File: src/rtl/multi_pulse_gen_pkg.sv
// Shared mode encodings, channel state type and pulse qualification helper
// for the multi-channel debounced edge-to-pulse block.
package multi_pulse_pkg;

   localparam logic [1:0] MODE_RISE = 2'b00;
   localparam logic [1:0] MODE_FALL = 2'b01;
   localparam logic [1:0] MODE_BOTH = 2'b10;
   localparam logic [1:0] MODE_OFF  = 2'b11;

   typedef enum logic [1:0] {
      LOW    = 2'b00,
      DEB_UP = 2'b01,
      HIGH   = 2'b10,
      DEB_DN = 2'b11
   } chan_state_t;

   // True when a flip in the given direction should produce a pulse.
   function automatic logic mode_hit(input logic [1:0] mode, input logic rising);
      case (mode)
         MODE_RISE: return rising;
         MODE_FALL: return !rising;
         MODE_BOTH: return 1'b1;
         default:   return 1'b0;
      endcase
   endfunction

   function automatic logic mode_repeats(input logic [1:0] mode);
      return (mode == MODE_RISE) || (mode == MODE_BOTH);
   endfunction

endpackage

File: src/rtl/multi_pulse_gen_pulse_chan.sv
// One channel: 2-FF synchroniser, debounce FSM, edge qualification and
// optional auto-repeat (compiled in with MULTI_PULSE_AUTO_REPEAT_EN).
module pulse_chan
   import multi_pulse_pkg::*;
#(
   parameter int DEB_CYCLES    = 16,
   parameter int REPEAT_DELAY  = 1000,
   parameter int REPEAT_PERIOD = 200
) (
   input  logic       clk,
   input  logic       rst,
   input  logic       in_trig,
   input  logic [1:0] edge_mode,
   output logic       deb_level,
   output logic       out_pulse
);

   localparam int            CW       = $clog2(DEB_CYCLES + 1);
   localparam logic [CW-1:0] CNT_LAST = CW'(DEB_CYCLES - 1);

   logic          s1, s2;
   chan_state_t   state;
   logic [CW-1:0] cnt;
   logic          stable, cnt_done, flip, edge_hit, rep_hit;

   assign stable   = (state == HIGH) || (state == DEB_DN);
   assign cnt_done = (cnt == CNT_LAST);
   assign flip     = (s2 != stable) && cnt_done;
   // Direction is the opposite of the current stable level; mode is sampled now.
   assign edge_hit = flip && mode_hit(edge_mode, !stable);

   always_ff @(posedge clk) begin
      if (rst) begin
         s1        <= 1'b0;
         s2        <= 1'b0;
         state     <= LOW;
         cnt       <= '0;
         deb_level <= 1'b0;
         out_pulse <= 1'b0;
      end else begin
         s1        <= in_trig;
         s2        <= s1;
         out_pulse <= edge_hit | rep_hit;
         case (state)
            LOW, DEB_UP: begin
               if (!s2) begin
                  state <= LOW;
                  cnt   <= '0;
               end else if (cnt_done) begin
                  state     <= HIGH;
                  cnt       <= '0;
                  deb_level <= 1'b1;
               end else begin
                  state <= DEB_UP;
                  cnt   <= cnt + 1'b1;
               end
            end
            HIGH, DEB_DN: begin
               if (s2) begin
                  state <= HIGH;
                  cnt   <= '0;
               end else if (cnt_done) begin
                  state     <= LOW;
                  cnt       <= '0;
                  deb_level <= 1'b0;
               end else begin
                  state <= DEB_DN;
                  cnt   <= cnt + 1'b1;
               end
            end
            default: begin
               state     <= LOW;
               cnt       <= '0;
               deb_level <= 1'b0;
            end
         endcase
      end
   end

`ifdef MULTI_PULSE_AUTO_REPEAT_EN
   localparam int RMAX = (REPEAT_DELAY > REPEAT_PERIOD) ? REPEAT_DELAY : REPEAT_PERIOD;
   localparam int RW   = $clog2(RMAX + 1);

   logic [RW-1:0] rep_cnt, rep_target;
   logic          rep_first, rep_active, rep_mode_ok, rise_flip, fall_flip;

   assign rise_flip   = flip && !stable;
   assign fall_flip   = flip && stable;
   assign rep_mode_ok = mode_repeats(edge_mode);
   assign rep_target  = rep_first ? RW'(REPEAT_DELAY - 1) : RW'(REPEAT_PERIOD - 1);
   // Fall flip or a non-repeating mode kills a repeat due on this very edge.
   assign rep_hit     = rep_active && rep_mode_ok && !fall_flip && (rep_cnt == rep_target);

   always_ff @(posedge clk) begin
      if (rst) begin
         rep_cnt    <= '0;
         rep_first  <= 1'b1;
         rep_active <= 1'b0;
      end else if (rise_flip) begin
         rep_cnt    <= '0;
         rep_first  <= 1'b1;
         rep_active <= rep_mode_ok;
      end else if (!rep_mode_ok || fall_flip) begin
         rep_cnt    <= '0;
         rep_first  <= 1'b1;
         rep_active <= 1'b0;
      end else if (rep_active) begin
         if (rep_cnt == rep_target) begin
            rep_cnt   <= '0;
            rep_first <= 1'b0;
         end else begin
            rep_cnt <= rep_cnt + 1'b1;
         end
      end
   end
`else
   assign rep_hit = 1'b0;
   // Repeat timing only matters when auto-repeat is compiled in.
   if (REPEAT_DELAY < 1 || REPEAT_PERIOD < 1) begin : g_rep_cfg_unused
   end
`endif

endmodule

File: src/rtl/multi_pulse_gen.sv
// N independent debounced edge-to-pulse channels for pushbutton/switch inputs.
// Optional auto-repeat on held inputs: define MULTI_PULSE_AUTO_REPEAT_EN.
module multi_pulse_gen
   import multi_pulse_pkg::*;
#(
   parameter int N             = 4,
   parameter int DEB_CYCLES    = 16,
   parameter int REPEAT_DELAY  = 1000,
   parameter int REPEAT_PERIOD = 200
) (
   input  logic           clk,
   input  logic           rst,
   input  logic [N-1:0]   in_trig,
   input  logic [2*N-1:0] edge_mode,
   output logic [N-1:0]   deb_level,
   output logic [N-1:0]   out_pulse
);

   for (genvar i = 0; i < N; i++) begin : g_chan
      pulse_chan #(
         .DEB_CYCLES   (DEB_CYCLES),
         .REPEAT_DELAY (REPEAT_DELAY),
         .REPEAT_PERIOD(REPEAT_PERIOD)
      ) u_chan (
         .clk      (clk),
         .rst      (rst),
         .in_trig  (in_trig[i]),
         .edge_mode(edge_mode[2*i+1:2*i]),
         .deb_level(deb_level[i]),
         .out_pulse(out_pulse[i])
      );
   end

endmodule

File: config.mk
export PLATFORM = ihp-sg13g2
export DESIGN_NAME = multi_pulse_gen
export DESIGN_NICKNAME = d
export VERILOG_FILES = /design/src/rtl/multi_pulse_gen_pkg.sv /design/src/rtl/multi_pulse_gen_pulse_chan.sv /design/src/rtl/multi_pulse_gen.sv
export SDC_FILE = /design/constraint.sdc
export NUM_CORES = 1
export LEC_CHECK = 0
export ABC_AREA = 1
export BUFFER_PORTS_ARGS = -buffer_cell sg13g2_buf_2
export CORE_MARGIN = 25
export CORE_UTILIZATION = 56
export DETAILED_ROUTE_END_ITERATION = 12
export GPL_TIMING_DRIVEN = 0
export PLACE_DENSITY_LB_ADDON = 0.05
export SETUP_SLACK_MARGIN = 0.3
export SKIP_LAST_GASP = 1
export SLEW_MARGIN = 15
export SYNTH_ARGS = -nofsm -noshare
export SYNTH_HDL_FRONTEND = slang
export SYNTH_HIERARCHICAL = 1
export SYNTH_SLANG_ARGS = --single-unit
File: constraint.sdc
create_clock -name clk -period 0.9 [get_ports clk]
set_input_delay 0.045 -clock clk [delete_from_list [all_inputs] [get_ports clk]]
set_output_delay 0.045 -clock clk [all_outputs]
set_load 0.01 [all_outputs]
==> impl_metrics.toml, run 1 <==
[clocking]
cts_tree = "done"
cts.reportedPaths.clkPinSlew_ns = 0.04
cts_buffer_depth = 2
cts.sinks = 40
htreeDepth = 3
cts_inserted_buffers = 9
clock_latency_ns = 0.22
root_buffer = "buf_4"

[floorplan]
die_w_microns = 126
dieArea_sq_mm = 0.0158
num_rows = 19
io_pins = 22
initial_utilization_pct = 59.8
coreArea_sq_mm = 0.00538
n_tap_cell = 0
die-height_microns = 126

[power]
power.density_mw_per_mm2 = 739
vdd_drop_max_v = 0.00676
p_leak_nw = 81.3
p_total_mw = 3.39

[worst_setup_path]
slowest_stage = "dfrbpq_2"
required_ns = 1.00
path_common_cell = "nand2_1"
worstSetupPathType = "reg -> reg"
crit_arrival_ns = 0.95
crit_chain = "nand2_2 > buf_1 > nor3_2 > nand3_1 > nand2_1 > nand2_1 > nor2b_1"
crit_fanout = 3
startpoint_type = "flip-flop"
critPathMaxStageDelay_ns = 0.19
cp-end-kind = "flip-flop"

[synthesis]
syn_avg_cell_area_sq_um = 17.1
ys_seq_elements = 40
synthXorXnorAreaFrac_pct = 3.61
synth_cells = 188
ys_seq_area_share_pct = 60.9
yosysTopAreaCell = "dfrbpq_1"
ys_types = 15
yosysWarnings = 7
synth_compound_area_share_pct = 2.26
synthTopCellsByArea = "dfrbpq_1 (61%), inv_1 (5.4%), nor2_1 (4.5%)"
synth_area_sq_mm = 0.00322
synth_common_cells = "dfrbpq_1 (40), inv_1 (32), nor2_1 (20)"
post_synth_and_or_nand_nor_area_fraction_pct = 26.9
yosysTopAreaCellShare_pct = 60.9
synthMuxAreaShare_pct = 0
synth.most_common_cell = "dfrbpq_1"
synth-main-ff-cell = "dfrbpq_1"
synth_comb_area_leader = "simple AND/OR/NAND/NOR gates"

[placement]
gp_congestion = 0.491
placed_cells = 248
placed_area_sq_mm = 0.00370
dp_hpwl_microns = 3490
io_buffer_count = 21
preCtsSetupSlack_ns = 0.0218

[finish]
layout.nets = 325
drive_gt1_share_pct = 38.7
diodes = 0
layoutNonFillerInstCount = 315
stdcell_area_sq_mm = 0.00459
syn2layout_area_growth_pct = 42.8

[timing]
hold_viol_final = 0
fin_ws_ns = 0.0476
fin_worst_skew_ns = 0.00324
setup_violations = 0
final_max_slew_viol_count = 0
max_freq_mhz = 1170
rsz0062_at_grt = "yes"
tightest_slew_ns = 0.239
drv_fanout = 0
finalCriticalPeriod_ns = 0.852
fin_crit_sh_pct = 94.7
relSlewSlack_pct = 90.5

[flow_run]
drv_cap = 0

[drt]
via_per_inst = 4.95
routed_wl_microns = 5870
drc = 0
wl_per_cell_microns = 18.6
first_pass_iters = 5
vias = 1558
first_iter_violations = 83
ant_nets = 0

[grt]
grt_pass1_vias = 1563
antenna_found_initial = 0
grt_max_degree = 9
gr-usage-all-layers_pct = 5.18
grt_overflow = 0
grt_pass1_wl_microns = 9140

[run_status]
status = "complete, no violations"

[hold_path]
hold_path_class = "in -> reg"
[final cells by class]
class	instances	area [sq um]
Fill cell	175	787
Sequential cell	40	1990
Clock buffer	15	174
Timing Repair Buffer	76	640
Tie cell	40	290
Multi-Input combinational cell	112	1290
Inverter	32	203
[metrics by stage]
step | util (%) | TNS (ns) | hold slack [ns]
floorplan | - | 0 | 0.0978
global placement | 68.5 | 0 | 0.200
detailed placement | 68.9 | 0 | 0.201
CTS | 81.8 | 0 | 0.0242
global route | 85.4 | -0.0111 | 0.0281
finish | 85.4 | 0 | 0.0396
[state kept, by name, indices dropped and copies added, names as in the netlist]
signal,flops
g_chan.u_chan/cnt,20
g_chan.u_chan/deb_level,4
g_chan.u_chan/out_pulse,4
g_chan.u_chan/s1,4
g_chan.u_chan/s2,4
g_chan.u_chan/state,4
[cells by family (layout without fill, tap and decap cells)]
| group | Yosys count | after routing |
|---|---|---|
| AND/OR/NAND/NOR | 96 | 96 |
| flip-flops | 40 | 40 |
| buffers and inverters | 32 | 123 |
| AO/OA/AOI/OAI | 8 | 8 |
| XOR/XNOR | 8 | 8 |
| other | 4 | 40 |
[report_power, final]
| group | switching, mW | total [mW] | internal (mW) |
|---|---|---|---|
| logic | 0.0631 | 0.117 | 0.0536 |
| registers | 0.00692 | 2.43 | 2.43 |
| clock network | 0.401 | 0.842 | 0.441 |
[layout by cell type (no fill, tap or decap), types with 3 or more instances in the layout]
cell type / instances
buf_1: 49
tiehi: 40
buf_2: 29
inv_1: 22
dfrbpq_1: 22
nor3_2: 19
dfrbpq_2: 18
nor2b_1: 16
nor2_2: 16
nand2_2: 12
nand2_1: 12
buf_4: 9
xnor2_1: 8
nor2_1: 8
inv_2: 7
a21oi_2: 5
nand3_1: 4
nand2b_1: 4
nor4_2: 4
dlygate4sd3_1: 4
inv_4: 3
a21oi_1: 3
[routing by layer]
layer / global-route usage, % / routed length (microns) / vias to the layer above
Metal1: - / - / 824
Metal2: 14.0 / 3380 / 688
Metal3: 7.48 / 2360 / 46
Metal4: 0 / 132 / 0
Metal5: 0 / 0 / -
[critical path: cells and delay by family (launching register included)]
kind | cells | cell delay (ns)
and+or+nand+nor | 6 | 0.47
DFF | 1 | 0.19
buffers and inverters | 1 | 0.08
[final timing paths]
kind / end / depth (start not counted) / slack [ns] / start
min: g_chan[1].u_chan/out_pulse$_SDFF_PP0_ / 3 / 0.04 / edge_mode[2]
max: g_chan[1].u_chan/deb_level$_SDFFE_PP0P_ / 7 / 0.05 / g_chan[1].u_chan/cnt[1]$_SDFF_PP0_
min reg2reg: g_chan[0].u_chan/s2$_SDFF_PP0_ / 1 / 0.26 / g_chan[0].u_chan/s1$_SDFF_PP0_
max reg2reg: g_chan[1].u_chan/deb_level$_SDFFE_PP0P_ / 7 / 0.05 / g_chan[1].u_chan/cnt[1]$_SDFF_PP0_
[timing repair]
item | CTS | global route
setup buffers | 34 | 14
resized for setup | 47 | 22
pin swaps | 24 | 19
hold buffers | 4 | 0
endpoints found under the hold margin | 4 | 0
setup endpoints to repair | 32 | 32
(Power assumes the default switching activity.)
==> inputs of run 2 (changes only) <==
--- a/config.mk
+++ b/config.mk
@@ -17,5 +17,4 @@
 export SLEW_MARGIN = 15
 export SYNTH_ARGS = -nofsm -noshare
 export SYNTH_HDL_FRONTEND = slang
-export SYNTH_HIERARCHICAL = 1
 export SYNTH_SLANG_ARGS = --single-unit
==> run 2 against run 1 <==
  * Sequential power is essentially flat
  * Cell count fell by 1.6%
  * Via count is 6.8% lower
  * Flip-flop and latch count did not move
  * Worst setup slack got worse by 0.0010 ns
  * Synthesized cell count down 0.53%
  * Clock skew is 0.00063 ns higher
  * Critical endpoint is now g_chan[2].u_chan.state[1]$_SDFF_PP0_
  * Largest cell class unchanged
==> impl_metrics.toml, run 2 <==
[finish]
layout.nets = 320
final_common_cell = "buf_1"
diodes = 0
top_register = "g_chan.u_chan.cnt"
largest_register_ffs = 20
drive_gt1_share_pct = 34.8
syn2layout_area_growth_pct = 41.4
stdcell_area_sq_mm = 0.00453
layout_common_cells = "buf_1 (49), tiehi (40), buf_2 (27), nor3_2 (22), dfrbpq_1 (22)"

[hold_path]
hold_path_class = "in -> reg"

[worst_setup_path]
required_ns = 1.00
crit_fanout = 4
worstSetupPathType = "reg -> reg"
slowest_stage = "dfrbpq_2"
cp_top_family = "simple AND/OR/NAND/NOR gates"
crit_buf_inv = 1
cp-end-kind = "flip-flop"
critPathMaxStageDelay_ns = 0.20
startpoint_type = "flip-flop"
crit_chain = "nand2_2 > nor3_2 > buf_1 > a21oi_1 > nor3_2"
crit_arrival_ns = 0.95
path_common_cell = "nor3_2"

[floorplan]
die-height_microns = 126
die_w_microns = 126
num_rows = 19
coreArea_sq_mm = 0.00538
n_tap_cell = 0
dieArea_sq_mm = 0.0158
io_pins = 22
initial_utilization_pct = 59.6

[timing]
tns_ns = 0
setup_violations = 0
drv_fanout = 0
rsz0062_at_grt = "yes"
fin_worst_skew_ns = 0.00387
hold_viol_final = 0
relSlewSlack_pct = 92.8
finalCriticalPeriod_ns = 0.853
tightest_slew_ns = 0.180
max_freq_mhz = 1170
fin_crit_sh_pct = 94.8
final_max_slew_viol_count = 0
fin_ws_ns = 0.0466

[drt]
first_iter_violations = 35
drc = 0
routed_wl_microns = 5730
vias = 1452
wl_metal4_microns = 54
wl_per_cell_microns = 18.5
wl_metal2_microns = 3530
via_per_inst = 4.68
metal3_length_microns = 2140
top_layer_used = "Metal4"
ant_nets = 0
first_pass_iters = 4

[placement]
preCtsSetupSlack_ns = 0.0411
dp_hpwl_microns = 3590
placed_area_sq_mm = 0.00376
io_buffer_count = 20
gp_congestion = 0.497

[synthesis]
synth_common_cells = "dfrbpq_1 (40), inv_1 (27), nor2_1 (25)"
ys_seq_area_share_pct = 61.2
synth-main-ff-cell = "dfrbpq_1"
syn_avg_cell_area_sq_um = 17.1
yosysWarnings = 1
ys_types = 19
yosysTopAreaCellShare_pct = 61.2
synth_cells = 187
ys_seq_elements = 40
synthTopCellsByArea = "dfrbpq_1 (61%), nor3_1 (6.5%), nor2_1 (5.7%)"
synth.most_common_cell = "dfrbpq_1"
yosysTopAreaCell = "dfrbpq_1"
synth_area_sq_mm = 0.00320

[clocking]
cts_inserted_buffers = 9
cts_buffer_depth = 2
cts.reportedPaths.clkPinSlew_ns = 0.04
htreeDepth = 3
root_buffer = "buf_4"
clock_latency_ns = 0.22
cts_tree = "done"
cts.sinks = 40

[power]
power.density_mw_per_mm2 = 751
vdd_drop_max_v = 0.0100
p_leak_nw = 85.0
p_total_mw = 3.40

[run_status]
status = "complete, no violations"

[grt]
gr-usage-all-layers_pct = 5.12
antenna_found_initial = 0
grt_max_degree = 9
grt_overflow = 0
grt_pass1_vias = 1448
grt_pass1_wl_microns = 8940

[flow_run]
drv_cap = 0
==> run 2: worst paths after layout <==
kind | startpoint | slack, ns | cells past startpoint | endpoint
worst min-delay path | edge_mode[2] | 0.03 | 3 | g_chan[1].u_chan.out_pulse$_SDFF_PP0_
worst min register to register | g_chan[2].u_chan.s1$_SDFF_PP0_ | 0.26 | 1 | g_chan[2].u_chan.s2$_SDFF_PP0_
worst max-delay path | g_chan[2].u_chan.cnt[0]$_SDFF_PP0_ | 0.05 | 5 | g_chan[2].u_chan.state[1]$_SDFF_PP0_
worst max register to register | g_chan[2].u_chan.cnt[0]$_SDFF_PP0_ | 0.05 | 5 | g_chan[2].u_chan.state[1]$_SDFF_PP0_
==> run 2: layer usage <==
metal,global-route usage [%],vias to the layer above
Metal5,0,-
Metal4,0,0
Metal3,7.24,20
Metal2,14.0,618
Metal1,-,814
==> run 2: logic make-up (layout without fill, tap and decap cells) <==
group                     after synthesis  after routing  share of synthesized area (%)
and+or+nand+nor                        95             95                           26.4
DFF                                    40             40                           61.2
buffers and inverters                  37            121                           7.08
AOI/OAI and AO/OA                       7              7                           1.98
xor gates and xnor gates                7              7                           3.17
other                                   1             40                          0.227
==> run 2: power by group <==
| part | internal [mW] | switching [mW] | total, mW |
|---|---|---|---|
| logic | 0.0563 | 0.0605 | 0.117 |
| clock network | 0.441 | 0.408 | 0.850 |
| registers | 2.43 | 0.00713 | 2.43 |
| total | 2.92 | 0.476 | 3.40 |
==> run 2: timing repair <==
action                     4_1_cts  5_1_grt
setup buffers                   33        9
pin swaps                       22       16
resized for setup               24       26
hold endpoints to repair         5        0
hold buffers                     5        0
setup endpoints to repair       36       43
==> run 2: area by class of cell <==
class / instances / area (sq um)
sequential: 40 / 1990
tie: 40 / 290
fill: 187 / 847
multi-input combinational: 109 / 1180
clock buffer: 15 / 174
buffer: 10 / 79.8
inverter: 27 / 172
timing repair buffer: 69 / 644
==> run 2: tightest hold or removal path, stage by stage <==
cell     delay, ns
buf_2         0.06
xnor2_1       0.08
nor3_1        0.04
==> run 2: stage by stage <==
step / instances / utilization, % / hold slack (ns)
5_1_grt: 310 / 84.2 / 0.0123
4_1_cts: 301 / 81.2 / 0.0115
3_3_place_gp: 246 / 69.6 / 0.199
2_1_floorplan: 226 / - / 0.135
3_5_place_dp: 248 / 69.9 / 0.198
6_report: 310 / 84.2 / 0.0325
==> inputs of run 3 (changes only) <==
--- a/config.mk
+++ b/config.mk
@@ -11,7 +11,7 @@
 export CORE_UTILIZATION = 56
 export DETAILED_ROUTE_END_ITERATION = 12
 export GPL_TIMING_DRIVEN = 0
-export PLACE_DENSITY_LB_ADDON = 0.05
+export PLACE_DENSITY = 0.8
 export SETUP_SLACK_MARGIN = 0.3
 export SKIP_LAST_GASP = 1
 export SLEW_MARGIN = 15
==> run 3 against run 2 <==
  * Register-to-register slack improved by 0.04 ns
  * Worst setup slack better by 0.043 ns
  * Wire length down 4.3%
  * Largest cell class unchanged
==> impl_metrics.toml, run 3 (synthesis gave the netlist of run 2 again) <==
[finish]
fillers = 196
top_register = "g_chan.u_chan.cnt"
drive_gt1_share_pct = 35.9
diodes = 0
final_common_cell = "buf_1"
area.sequential_sq_mm = 0.00199
layout_common_cells = "buf_1 (47), tiehi (40), buf_2 (25), nor3_2 (22), dfrbpq_1 (22)"
syn2layout_area_growth_pct = 39.4
largest_register_ffs = 20
layout.nets = 319
utilization_pct = 83.1
multiInputGateArea_sq_mm = 0.00120

[floorplan]
initial_utilization_pct = 59.6
io_pins = 22
die_w_microns = 126
die-height_microns = 126
num_rows = 19
n_tap_cell = 0
dieArea_sq_mm = 0.0158
coreArea_sq_mm = 0.00538

[timing]
relSlewSlack_pct = 93.2
finalCriticalPeriod_ns = 0.811
drv_fanout = 0
final_max_slew_viol_count = 0
fin_worst_skew_ns = 0.00457
tightest_slew_ns = 0.170
hold_viol_final = 0
fin_crit_sh_pct = 90.1
max_freq_mhz = 1230
setup_violations = 0
rsz0062_at_grt = "yes"
tns_ns = 0

[drt]
first_pass_iters = 5
via_per_inst = 4.66
vias = 1418
routed_wl_microns = 5480
wl_per_cell_microns = 18.0
drc = 0
ant_nets = 0
first_iter_violations = 50

[worst_setup_path]
crit_arrival_ns = 0.91
reg2reg_depth = 6
worstSetupPathType = "reg -> reg"
crit_fanout = 4
required_ns = 1.00
cp-end-kind = "flip-flop"
reg2reg_setup_slack_ns = 0.09
startpoint_type = "flip-flop"

[grt]
gr-usage-all-layers_pct = 4.72
grt_max_degree = 9
grt_pass1_vias = 1373
grt_overflow = 0
grt_pass1_wl_microns = 8330
antenna_found_initial = 0

[power]
p_leak_nw = 85.3
vdd_drop_max_v = 0.00929
power.density_mw_per_mm2 = 739

[clocking]
cts.sinks = 40
root_buffer = "buf_4"
cts_inserted_buffers = 9
cts_tree = "done"
cts.reportedPaths.clkPinSlew_ns = 0.04
htreeDepth = 3
clock_latency_ns = 0.21
cts_buffer_depth = 2

[run_status]
status = "complete, no violations"

[placement]
dp_hpwl_microns = 3280
gp_congestion = 0.502
io_buffer_count = 20

[hold_path]
hold_path_class = "in -> reg"
hold_path_depth = 3

[flow_run]
drv_cap = 0
[run 3: cell types whose count changed in the layout (fill, tap and decap cells not counted), moves of 2 or more]
| cell | change |
|---|---|
| inv_2 | +2 |
| nand2_2 | +2 |
| nand2_1 | -2 |
| buf_2 | -2 |
| buf_8 | -2 |
| buf_1 | -2 |
[run 3: stage by stage]
stage / setup WS (ns) / instance area [sq um] / total power, mW / hold slack (ns) / std cells
2_1_floorplan: 0.166 / 3560 / 2.51 / 0.135 / 226
3_3_place_gp: 0.101 / 3740 / 2.54 / 0.198 / 246
3_5_place_dp: 0.0392 / 3760 / 2.54 / 0.198 / 248
4_1_cts: 0.0968 / 4290 / 3.31 / 0.0267 / 288
5_1_grt: 0.0372 / 4470 / 3.40 / 0.0370 / 304
6_report: 0.0894 / 4470 / 3.30 / 0.0393 / 304
[run 3: final timing paths]
check                                     start                               endpoint
min reg2reg      g_chan[2].u_chan.s1$_SDFF_PP0_         g_chan[2].u_chan.s2$_SDFF_PP0_
max reg2reg  g_chan[2].u_chan.cnt[1]$_SDFF_PP0_   g_chan[2].u_chan.state[1]$_SDFF_PP0_
max          g_chan[2].u_chan.cnt[1]$_SDFF_PP0_   g_chan[2].u_chan.state[1]$_SDFF_PP0_
min                                edge_mode[2]  g_chan[1].u_chan.out_pulse$_SDFF_PP0_
[run 3: timing repair]
item	4_1_cts	5_1_grt
gates resized for setup	31	20
gates cloned	0	0
setup buffers	25	16
setup endpoints to repair	35	46
hold endpoints to repair	5	0
hold buffers	5	0
pin swaps	23	17
[run 3: per-layer routing]
metal / vias to the layer above / wire (microns) / track usage (%) / part of all wire, %
Metal5: - / 0 / 0 / 0
Metal4: 0 / 173 / 0.0589 / 3.2
Metal2: 583 / 3210 / 13.2 / 59
Metal1: 804 / - / - / -
Metal3: 31 / 2100 / 6.45 / 38
[run 3: critical path, stage by stage (launching register included)]
cell and delay [ns]:
dfrbpq_2 0.20, nand2_2 0.07, nor3_2 0.14, nand2_2 0.09, nor2_2 0.09, buf_1 0.09, nor3_1 0.03
[run 3: area by class of cell]
cell class              instances  share of cell area (%)
plain buffers                  10                    1.79
clock buffers                  10                    3.09
inverters                      27                    3.82
multi-input cells             109                    26.8
flip-flops and latches         40                    44.6
tie cells                      40                    6.50
repair buffers                 68                    13.4
[run 3: where the power goes]
group          internal, mW  switching (mW)
Sequential             2.43         0.00668
Combinational        0.0549          0.0584
Clock                 0.379           0.375
